<file path="src/rtl/vga_sync_rx.sv">
// Recovers hc/vc from an incoming hsync/vsync pair, measures line/frame size and tracks lock.
// Optional VGA_RX_STATS_EN adds a saturating err_cnt output.
module vga_sync_rx #(
  parameter int HSW = 96,
  parameter int HBP = 144,
  parameter int HFP = 784,
  parameter int VBP = 31,
  parameter int VFP = 511
) (
  input  logic       clk,
  input  logic       clr_n,
  input  logic       hsync_in,
  input  logic       vsync_in,
  output logic [9:0] hc,
  output logic [9:0] vc,
  output logic       vidon,
  output logic [9:0] line_len,
  output logic [9:0] frame_lines,
  output logic       locked,
  output logic       err
`ifdef VGA_RX_STATS_EN
  ,
  output logic [7:0] err_cnt
`endif
);

  localparam logic [9:0] SAT   = 10'h3FF;
  localparam logic [9:0] HSW_L = 10'(HSW);
  localparam logic [9:0] HBP_L = 10'(HBP);
  localparam logic [9:0] HFP_L = 10'(HFP);
  localparam logic [9:0] VBP_L = 10'(VBP);
  localparam logic [9:0] VFP_L = 10'(VFP);

  typedef enum logic [1:0] {SEARCH, MEASURE, VERIFY, LOCKED} state_t;

  state_t     state, state_nxt;
  logic       hs_s, vs_s, hs_p, vs_p;
  logic       ls, fs;
  logic [9:0] cur_len, line_cnt, ref_len, ref_frames;
  logic       have_ref, pending, pending_nxt;
  logic       len_bad, frame_bad, sat, lose;
  logic [9:0] hc_nxt, vc_nxt;
  logic       vidon_nxt;

  assign ls        = !hs_s && hs_p;
  assign fs        = !vs_s && vs_p;
  assign cur_len   = hc + 10'd1;
  assign len_bad   = ls && (cur_len != ref_len);
  assign frame_bad = fs && (line_cnt != ref_frames);
  assign sat       = (hc == SAT) || (vc == SAT);

  always_ff @(posedge clk) begin
    if (!clr_n) state <= SEARCH;
    else        state <= state_nxt;
  end

  always_comb begin
    state_nxt = state;
    lose      = 1'b0;
    case (state)
      SEARCH:  if (fs) state_nxt = MEASURE;
      MEASURE: begin
        if (ls && have_ref && (cur_len != ref_len)) state_nxt = SEARCH;
        else if (fs)                                 state_nxt = VERIFY;
      end
      VERIFY: begin
        if (len_bad || frame_bad || sat) state_nxt = SEARCH;
        else if (fs)                     state_nxt = LOCKED;
      end
      LOCKED: begin
        if (len_bad || frame_bad || sat) begin
          state_nxt = SEARCH;
          lose      = 1'b1;
        end
      end
      default: state_nxt = SEARCH;
    endcase
  end

  always_comb begin
    locked = (state == LOCKED);
  end

  // A frame start coinciding with a line start counts as inside the alignment window.
  always_comb begin
    hc_nxt      = (hc == SAT) ? hc : hc + 10'd1;
    vc_nxt      = vc;
    pending_nxt = pending;
    if (ls) hc_nxt = '0;
    if (fs && (ls || (hc < HSW_L))) begin
      vc_nxt      = '0;
      pending_nxt = 1'b0;
    end else begin
      if (ls) begin
        if (pending) begin
          vc_nxt      = '0;
          pending_nxt = 1'b0;
        end else if (vc != SAT) begin
          vc_nxt = vc + 10'd1;
        end
      end
      if (fs) pending_nxt = 1'b1;
    end
    vidon_nxt = (state_nxt == LOCKED) && (hc_nxt > HBP_L) && (hc_nxt < HFP_L) &&
                (vc_nxt > VBP_L) && (vc_nxt < VFP_L);
  end

  always_ff @(posedge clk) begin
    if (!clr_n) begin
      hs_s <= 1'b1;  vs_s <= 1'b1;
      hs_p <= 1'b1;  vs_p <= 1'b1;
      hc <= '0;  vc <= '0;  vidon <= 1'b0;  pending <= 1'b0;
      line_len <= '0;  frame_lines <= '0;  line_cnt <= '0;  err <= 1'b0;
    end else begin
      hs_s <= hsync_in;  vs_s <= vsync_in;
      hs_p <= hs_s;      vs_p <= vs_s;
      hc <= hc_nxt;  vc <= vc_nxt;  vidon <= vidon_nxt;  pending <= pending_nxt;
      err <= lose;
      if (ls) line_len <= cur_len;
      if (fs) begin
        frame_lines <= line_cnt;
        line_cnt    <= ls ? 10'd1 : 10'd0;
      end else if (ls && (line_cnt != SAT)) begin
        line_cnt <= line_cnt + 10'd1;
      end
    end
  end

  // Reference capture: first line length after entering MEASURE, frame height at its end.
  always_ff @(posedge clk) begin
    if (!clr_n) begin
      have_ref   <= 1'b0;
      ref_len    <= '0;
      ref_frames <= '0;
    end else begin
      if (state == SEARCH && fs) begin
        have_ref <= 1'b0;
      end else if (state == MEASURE && ls && !have_ref) begin
        ref_len  <= cur_len;
        have_ref <= 1'b1;
      end
      if (state == MEASURE && fs) ref_frames <= line_cnt;
    end
  end

`ifdef VGA_RX_STATS_EN
  always_ff @(posedge clk) begin
    if (!clr_n)                      err_cnt <= '0;
    else if (err && err_cnt != 8'hFF) err_cnt <= err_cnt + 8'd1;
  end
`endif

endmodule
</file>
<file path="config.mk">
export PLATFORM = ihp-sg13g2
export DESIGN_NAME = vga_sync_rx
export DESIGN_NICKNAME = d
export VERILOG_FILES = /design/src/rtl/vga_sync_rx.sv
export SDC_FILE = /design/constraint.sdc
export NUM_CORES = 1
export LEC_CHECK = 0
export ABC_CLOCK_PERIOD_IN_PS = 4700
export BUFFER_PORTS_ARGS = -buffer_cell sg13g2_buf_2
export CAP_MARGIN = 15
export CORE_ASPECT_RATIO = 1.25
export CORE_MARGIN = 24
export CORE_UTILIZATION = 42
export DETAILED_ROUTE_END_ITERATION = 16
export GPL_TIMING_DRIVEN = 1
export SYNTH_ARGS = -nofsm -noshare
export SYNTH_HDL_FRONTEND = slang
export SYNTH_SLANG_ARGS = --single-unit
</file>
<file path="constraint.sdc">
create_clock -name clk -period 4.7 [get_ports clk]
set_clock_uncertainty 0.05 [all_clocks]
set_input_delay 0.47 -clock clk [delete_from_list [all_inputs] [get_ports clk]]
set_output_delay 0.47 -clock clk [all_outputs]
set_load 0.02 [all_outputs]
</file>
==> results.yml, run 1 <==
clock_tree:
  numCtsBuffers: 17
  clkLatencyLatePin_ns: 0.30
  cts_resized: 0
  root_buffer: "buf_8"
  cts_setup_buffers: 0
  tritoncts: "done"
  ctsLongestPathBuffers: 2
  htree_levels: 4
  cts_hold_buffers: 0
  clkTransAtPathRegs_ns: 0.03
  clock-sinks: 80
layout:
  area_growth_pct: 18.7
  final_nets: 618
  n_antenna_cell: 0
  finalNonFillerCells: 612
  fin_area_mm2: 0.00932
  drive_gt1_share_pct: 11.8
placement:
  portBuffers: 46
  place.gp.congestion: 0.490
  post-place-ws_ns: 2.94
  placed_area_mm2: 0.00857
  place_inst: 595
  hpwl_mm: 10.7
synthesis:
  synth_flop_cell: "dfrbpq_1"
  ys_ff_latch: 80
  synth_cells: 486
  synth_cell_types: 39
  seq_area_frac_synth_pct: 49.9
  syn_area_mm2: 0.00785
  yosys_warnings: 1
  avgSynthCellArea_um2: 16.2
outcome:
  status: "complete, but fails checks"
  violations: "max-fanout violations"
worst_setup_path:
  slowest_delay_ns: 0.32
  worst_ep_required_time_ns: 4.81
  crit_fanout: 8
  cp_slowest_cell: "nand4_1"
  path_delay_family: "simple AND/OR/NAND/NOR gates"
  end_kind: "register"
  critPathBufInv: 0
  arrival_ns: 1.89
  crit_type: "register to register"
  startpoint_type: "register"
  crit_path_cell_trace: "nand4_1 -> nor3_2 -> a22oi_1 -> a221oi_1 -> a21o_2 -> nand2_2 -> nor4_2"
timing:
  rsz0062_at_grt: "no"
  period_minus_slack_ns: 1.78
  setup_viol: 0
  clock.fmax_mhz: 563
  finalHoldViolations: 0
  slew_headroom_pct: 85.4
  drv_slew: 0
  drv_fanout: 1
  worst_pin_slew_ns: 0.365
  tns_ns: 0
  period_share_pct: 37.8
  worst_slack_ns: 2.92
detailed_routing:
  drt_wl_total_mm: 13.8
  wire_per_inst_um: 22.5
  drt_iter0_drc: 220
  avgViaCountPerCell: 5.58
  dr.pass1.iters: 4
  via_count: 3415
  ant_nets: 0
  drc: 0
floorplanning:
  tapCellCount: 0
  die_w_um: 170
  row_count: 39
  die-area_mm2: 0.0342
  core_mm2: 0.0180
  io_pins: 47
  die_h_um: 201
  start_util_pct: 43.7
power:
  power_density_mw_per_mm2: 184
  p_leak_nw: 581
  ir_drop_mv: 2.12
  power.total_mw: 1.72
grt:
  antenna_found_initial: 0
  track_usage_pct: 5.71
  overflow: 0
  grt_pass1_wl_mm: 21.9
  grt_pass1_vias: 3546
  grt_start_max_net_pins: 17
min_path:
  hold_class: "register to register"
flow_run:
  maxCapViolCount: 0
==> worst paths after layout <==
check	cells past startpoint	slack (ns)	start	endpoint
max	7	2.92	hc[1]	vidon
max reg2reg	7	2.92	hc[1]	vidon
min reg2reg	1	0.24	vs_s	vs_p
min	1	0.24	vs_s	vs_p
==> state kept, by name, indices dropped and copies added, names as in the netlist <==
register,cells
line_len,10
ref_frames,10
hc,10
pending,1
have_ref,1
vidon,1
vc,10
hs_s,1
line_cnt,10
vs_p,1
frame_lines,10
err,1
vs_s,1
ref_len,10
hs_p,1
state,2
==> placed cells by master, fill, tap and decap left out, types with 4 or more instances in the layout <==
cell	n
buf_1	26
xor2_1	13
buf_2	46
nand2b_1	11
xnor2_1	18
dfrbpq_1	80
a22oi_1	4
nand4_1	10
nor2b_1	9
inv_1	14
and4_1	4
a21oi_1	52
nor3_1	18
nor2_1	60
nand2_1	47
o21ai_1	34
and2_1	20
a221oi_1	4
a21o_1	5
nand3_1	12
tiehi	80
mux2_1	8
buf_16	16
==> where the power goes <==
part	switching, mW	total [mW]	internal, mW
clock	0.211	0.720	0.509
sequential	0.00670	0.939	0.932
combinational	0.0414	0.0609	0.0194
==> stage by stage <==
stage | utilization (%) | hold slack [ns]
6_report | 51.9 | 0.237
5_1_grt | 51.9 | 0.244
4_1_cts | 51.9 | 0.239
3_5_place_dp | 47.7 | 0.228
3_3_place_gp | 47.7 | 0.222
2_1_floorplan | - | 0.211
==> cell usage after synthesis (6+ instances only) <==
cell / count / area [um^2]
nand2b_1: 11 / 99.8
mux2_1: 8 / 145
dfrbpq_1: 80 / 3920
a21oi_1: 52 / 472
and2_1: 20 / 181
nor2b_1: 9 / 81.6
nor2_1: 60 / 435
buf_8: 6 / 142
nand2_1: 47 / 341
inv_1: 14 / 76.2
buf_1: 29 / 210
nand3_1: 12 / 109
o21ai_1: 34 / 308
xor2_1: 13 / 189
nand4_1: 10 / 109
xnor2_1: 18 / 261
nor3_1: 18 / 163
==> per-layer routing <==
metal	vias up	global-route usage (%)	wire length [um]	share of wire, %
Metal1	1872	-	-	-
Metal2	1481	15.3	7880	57
Metal3	62	8.28	5500	40
Metal4	0	0.146	405	2.9
Metal5	-	0	0	0
==> cells by family after synthesis <==
logic type,count (synthesis),synth area share [%]
multiplexers,9,2.10
other,1,0.0924
flip-flops,80,49.9
AO/OA/AOI/OAI,100,12.2
buffers and inverters,56,6.79
XOR/XNOR,31,5.73
AND/OR/NAND/NOR,209,23.1
==> layout make-up <==
class | count | area [um^2]
fillers | 1066 | 8650
inverters | 14 | 76.2
clock buffers | 17 | 749
multi-input cells | 349 | 3390
flip-flops and latches | 80 | 3920
tie cells | 80 | 581
repair buffers | 72 | 606
==> worst register-to-register path: cells and delay by family, from the launching register on <==
family,cells,stage delay (ns)
simple gates,4,0.75
compound gates,3,0.58
flops,1,0.27
Note: power is estimated with default switching activity, not from simulation.
==> run 2, diff against run 1 <==
Settings changed: ABC_AREA set to 1, ABC_CLOCK_PERIOD_IN_PS 4700 to 1700.
Clock period 4.7 ns to 1.7 ns, I/O delays scaled along.
==> run 2 against run 1 <==
The run still ends with max-fanout violations unresolved. Largest power group unchanged. Core utilization grew 4.2 points. Die area down 5.8%. Critical path depth up 7. Non-clock buffer count up 45. Worst hold slack lost 0.22 ns.
==> results.yml, run 2 <==
timing:
  drv_fanout: 1
  setup_viol: 0
  finalHoldViolations: 0
  drv_slew: 0
  period_share_pct: 99.9
  clock.fmax_mhz: 589
  whs_ns: 0.0217
  worst_pin_slew_ns: 0.237
  rsz0062_at_grt: "yes"
  period_minus_slack_ns: 1.70
  worst_slack_ns: 0.00222
  slew_headroom_pct: 90.5
worst_setup_path:
  end_kind: "register"
  crit_path_cell_trace: "nand3_1 -> nor3_2 -> nand2_2 -> xor2_1 -> buf_1 -> buf_1 -> buf_1 -> buf_1 -> buf_1 -> buf_1 -> buf_1 -> buf_1 -> buf_1 -> a21oi_1"
  crit_type: "register to register"
  critPathBufInv: 9
  slowest_delay_ns: 0.22
  startpoint_type: "register"
  worst_ep_required_time_ns: 1.83
  crit_fanout: 5
  cp_common_cell: "buf_1"
  path_delay_family: "buffers and inverters"
  cp_slowest_cell: "nor3_2"
  arrival_ns: 1.82
synthesis:
  ys_ff_latch: 80
  yosys_warnings: 1
  syn_area_mm2: 0.00724
  synth_flop_cell: "dfrbpq_1"
  synth_cells: 478
  synth_top_area_cell: "dfrbpq_1"
  yosysMostFrequentCell: "dfrbpq_1"
  seq_area_frac_synth_pct: 54.1
  synth_top_area_share_pct: 54.1
  synth.area.top_cells: "dfrbpq_1 (54%), nand2_1 (7.7%), a21oi_1 (7.0%)"
  ys_top_cells_by_count: "dfrbpq_1 (80), nand2_1 (77), inv_1 (58)"
  avgSynthCellArea_um2: 15.2
  synth_cell_types: 28
floorplanning:
  die_w_um: 165
  core_mm2: 0.0168
  tapCellCount: 0
  die-area_mm2: 0.0322
  die_h_um: 195
  row_count: 38
  io_pins: 47
  start_util_pct: 43.1
flow_run:
  maxCapViolCount: 0
placement:
  portBuffers: 46
  placed_area_mm2: 0.00839
  place_inst: 627
  post-place-ws_ns: 0.0107
  hpwl_mm: 10.5
  place.gp.congestion: 0.475
clock_tree:
  root_buffer: "buf_8"
  clkTransAtPathRegs_ns: 0.03
  numCtsBuffers: 17
  clkLatencyLatePin_ns: 0.30
  tritoncts: "done"
  clock-sinks: 80
  ctsLongestPathBuffers: 2
  htree_levels: 4
grt:
  track_usage_pct: 5.80
  grt_pass1_wl_mm: 21.3
  antenna_found_initial: 0
  grt_start_max_net_pins: 17
  grt_pass1_vias: 3507
  overflow: 0
detailed_routing:
  drc: 0
  dr.pass1.iters: 4
  ant_nets: 0
  avgViaCountPerCell: 5.33
  wl_metal4_um: 556
  via_count: 3596
  wire_per_inst_um: 20.4
  drt_wl_total_mm: 13.8
  wl_metal2_mm: 7.75
  drt_iter0_drc: 194
  wl_metal3_mm: 5.47
power:
  p_leak_nw: 514
  power_density_mw_per_mm2: 512
  ir_drop_mv: 6.11
  power.total_mw: 4.83
layout:
  fin_area_mm2: 0.00943
  layout_commonest_cell: "tiehi"
  final_cell_mix: "tiehi (80), dfrbpq_1 (74), nand2_1 (71)"
  drive_gt1_share_pct: 12.7
  final_nets: 681
  area_growth_pct: 30.2
  finalNonFillerCells: 675
  n_antenna_cell: 0
outcome:
  status: "complete, but fails checks"
  violations: "max-fanout violations"
min_path:
  hold_class: "input pin to register"
-- run 2: per-layer routing --
metal,GRT usage [%],vias to the layer above,share of wire [%]
Metal1,-,1940,-
Metal2,15.2,1564,56
Metal3,8.60,90,40
Metal4,0.0544,2,4.0
Metal5,0,-,0.14
-- run 2: logic make-up (layout without fill, tap and decap cells) --
| logic type | after synthesis | in the layout | share of synthesized area (%) |
|---|---|---|---|
| AND/OR/NAND/NOR | 194 | 194 | 21.8 |
| flip-flops | 80 | 80 | 54.1 |
| XOR/XNOR | 17 | 17 | 3.41 |
| buffers and inverters | 74 | 192 | 6.21 |
| other | 1 | 80 | 0.100 |
| AO/OA/AOI/OAI | 112 | 112 | 14.3 |
-- run 2: layout make-up --
| class | instances | area, um^2 |
|---|---|---|
| inverter | 58 | 316 |
| clock buffer | 17 | 749 |
| fill | 933 | 7390 |
| timing repair buffer | 117 | 954 |
| multi-input combinational | 323 | 2900 |
| tie | 80 | 581 |
| sequential | 80 | 3930 |
-- run 2: path summary, 6_finish.rpt --
check	cells past startpoint	to	from	slack, ns
min	2	vs_p	clr_n	0.02
max reg2reg	14	ref_len[6]	hc[0]	0.002
max	14	ref_len[6]	hc[0]	0.002
min reg2reg	2	vs_p	vs_s	0.23
-- run 2: power by group --
group / total [mW] / switching, mW / internal, mW
combinational: 0.213 / 0.142 / 0.0706
clock: 2.00 / 0.590 / 1.41
sequential: 2.62 / 0.0191 / 2.60
-- run 2: what timing repair did --
item | 4_1_cts | 5_1_grt
pin swaps | 2 | 17
setup buffers | 2 | 27
endpoints found under the setup margin | 1 | 8
gates resized for setup | 0 | 16
hold endpoints to repair | 2 | 0
hold buffers | 2 | 0
-- run 2: stage by stage --
stage               util, %  setup TNS [ns]
floorplan                 -               0
global placement       49.9               0
detailed placement     49.9               0
CTS                    54.6               0
global route           56.1          -0.329
finish                 56.1               0
==> run 3, diff against run 2 <==
Settings changed: ABC_CLOCK_PERIOD_IN_PS 1700 to unset, CTS_BUF_LIST set to sg13g2_buf_8.
==> run 3 against run 2 <==
Flip-flop and latch count unchanged. The flow still finishes with violations (max-fanout violations). Die area did not move. Via count shrank 0.44%. Maximum frequency grew 1.8%. Wire length is 0.15% higher. Register-to-register slack gained 0.03 ns. Largest cell class unchanged. Count of clock-buffer cells in the layout unchanged. Global-route usage is the same.
==> results.yml, run 3 (same netlist as run 2, synthesis figures left out) <==
layout:
  area_growth_pct: 25.2
  finalNonFillerCells: 673
  final_cell_mix: "tiehi (80), dfrbpq_1 (75), nand2_1 (70)"
  nFillCells: 977
  drive_gt1_share_pct: 13.2
  fin_area_mm2: 0.00907
  n_antenna_cell: 0
  final_nets: 679
  layout_commonest_cell: "tiehi"
timing:
  worst_slack_ns: 0.0323
  clock.fmax_mhz: 600
  period_minus_slack_ns: 1.67
  whs_ns: 0.0555
  drv_slew: 0
  drv_fanout: 1
  setup_viol: 0
  finalHoldViolations: 0
  slew_headroom_pct: 90.5
  period_share_pct: 98.1
  rsz0062_at_grt: "yes"
  worst_pin_slew_ns: 0.237
detailed_routing:
  wl_metal2_mm: 7.77
  ant_nets: 0
  wl_metal3_mm: 5.58
  drt_iter0_drc: 199
  wl_metal4_um: 470
  drc: 0
  drt_wl_total_mm: 13.8
  avgViaCountPerCell: 5.32
  dr.pass1.iters: 4
  wire_per_inst_um: 20.5
  via_count: 3580
clock_tree:
  ctsLongestPathBuffers: 2
  clkTransAtPathRegs_ns: 0.03
  cts_hold_buffers: 0
  root_buffer: "buf_8"
  clock-sinks: 80
  tritoncts: "done"
  clkLatencyLatePin_ns: 0.23
  numCtsBuffers: 17
  htree_levels: 4
placement:
  placed_area_mm2: 0.00839
  hpwl_mm: 10.5
  post-place-ws_ns: 0.0107
  place_inst: 627
  place.gp.congestion: 0.475
  portBuffers: 46
grt:
  antenna_found_initial: 0
  grt_pass1_vias: 3473
  overflow: 0
  grt_pass1_wl_mm: 21.3
  track_usage_pct: 5.80
  grt_start_max_net_pins: 17
outcome:
  status: "complete, but fails checks"
  violations: "max-fanout violations"
floorplanning:
  io_pins: 47
  core_mm2: 0.0168
  die_h_um: 195
  start_util_pct: 43.1
  row_count: 38
  die-area_mm2: 0.0322
  die_w_um: 165
  tapCellCount: 0
worst_setup_path:
  slowest_delay_ns: 0.22
  arrival_ns: 1.72
  end_kind: "register"
  crit_path_cell_trace: "nand3_1 -> nor3_2 -> nand2_2 -> xor2_1 -> xnor2_1 -> nor2_2 -> nand3_1 -> nand2_1 -> and2_1 -> nand2_1 -> a21oi_2"
  crit_type: "register to register"
  worst_ep_required_time_ns: 1.75
  startpoint_type: "register"
  cp_slowest_cell: "nor3_2"
  crit_fanout: 5
power:
  power_density_mw_per_mm2: 444
  ir_drop_mv: 8.08
  power.total_mw: 4.03
  p_leak_nw: 522
flow_run:
  maxCapViolCount: 0
min_path:
  hold_class: "input pin to register"
run 3: cell count changes in the layout (fill, tap and decap cells not counted), sizes merged:
cell         before  now
dlygate4sd3       2    0
run 3: through the flow:
step                      setup TNS, ns  util, %
after floorplan                       0        -
after global placement                0     49.9
after detailed placement              0     49.9
after CTS                             0     52.4
after global routing             -0.196     53.9
final                                 0     53.9
run 3: what timing repair did:
| action | CTS | global route |
|---|---|---|
| resized for setup | 0 | 18 |
| setup endpoints to repair | 2 | 7 |
| pin swaps | 2 | 16 |
| setup buffers | 2 | 28 |
run 3: area by class of cell:
type	instances	area, um^2	area share (%)
Sequential cell	80	3930	43.3
Clock buffer	17	401	4.42
Multi-Input combinational cell	323	2920	32.2
Inverter	58	316	3.48
Timing Repair Buffer	115	924	10.2
Tie cell	80	581	6.40
run 3: critical path, delay by kind of cell, from the launching register on:
| kind | cells | cell delay [ns] |
|---|---|---|
| AOI/OAI and AO/OA | 1 | 0.07 |
| xor gates and xnor gates | 2 | 0.36 |
| DFF | 1 | 0.20 |
| and+or+nand+nor | 8 | 0.87 |
run 3: final timing paths:
| path | to | start | slack [ns] | cells past startpoint |
|---|---|---|---|---|
| worst min-delay path | hs_s | hsync_in | 0.06 | 2 |
| worst max register to register | state[1] | hc[0] | 0.03 | 11 |
| worst min register to register | vs_p | vs_s | 0.23 | 2 |
| worst max-delay path | state[1] | hc[0] | 0.03 | 11 |
run 3: power by group:
group          switching, mW  internal [mW]  total, mW
sequential            0.0193           2.60       2.62
combinational          0.142         0.0692      0.212
clock                  0.471          0.726       1.20
total                  0.633           3.40       4.03
run 3: per-layer routing:
layer,vias up,share of wire [%],track usage (%)
Metal5,-,0,0
Metal4,0,3.4,0
Metal3,78,40,8.70
Metal2,1564,56,15.1
Metal1,1938,-,-
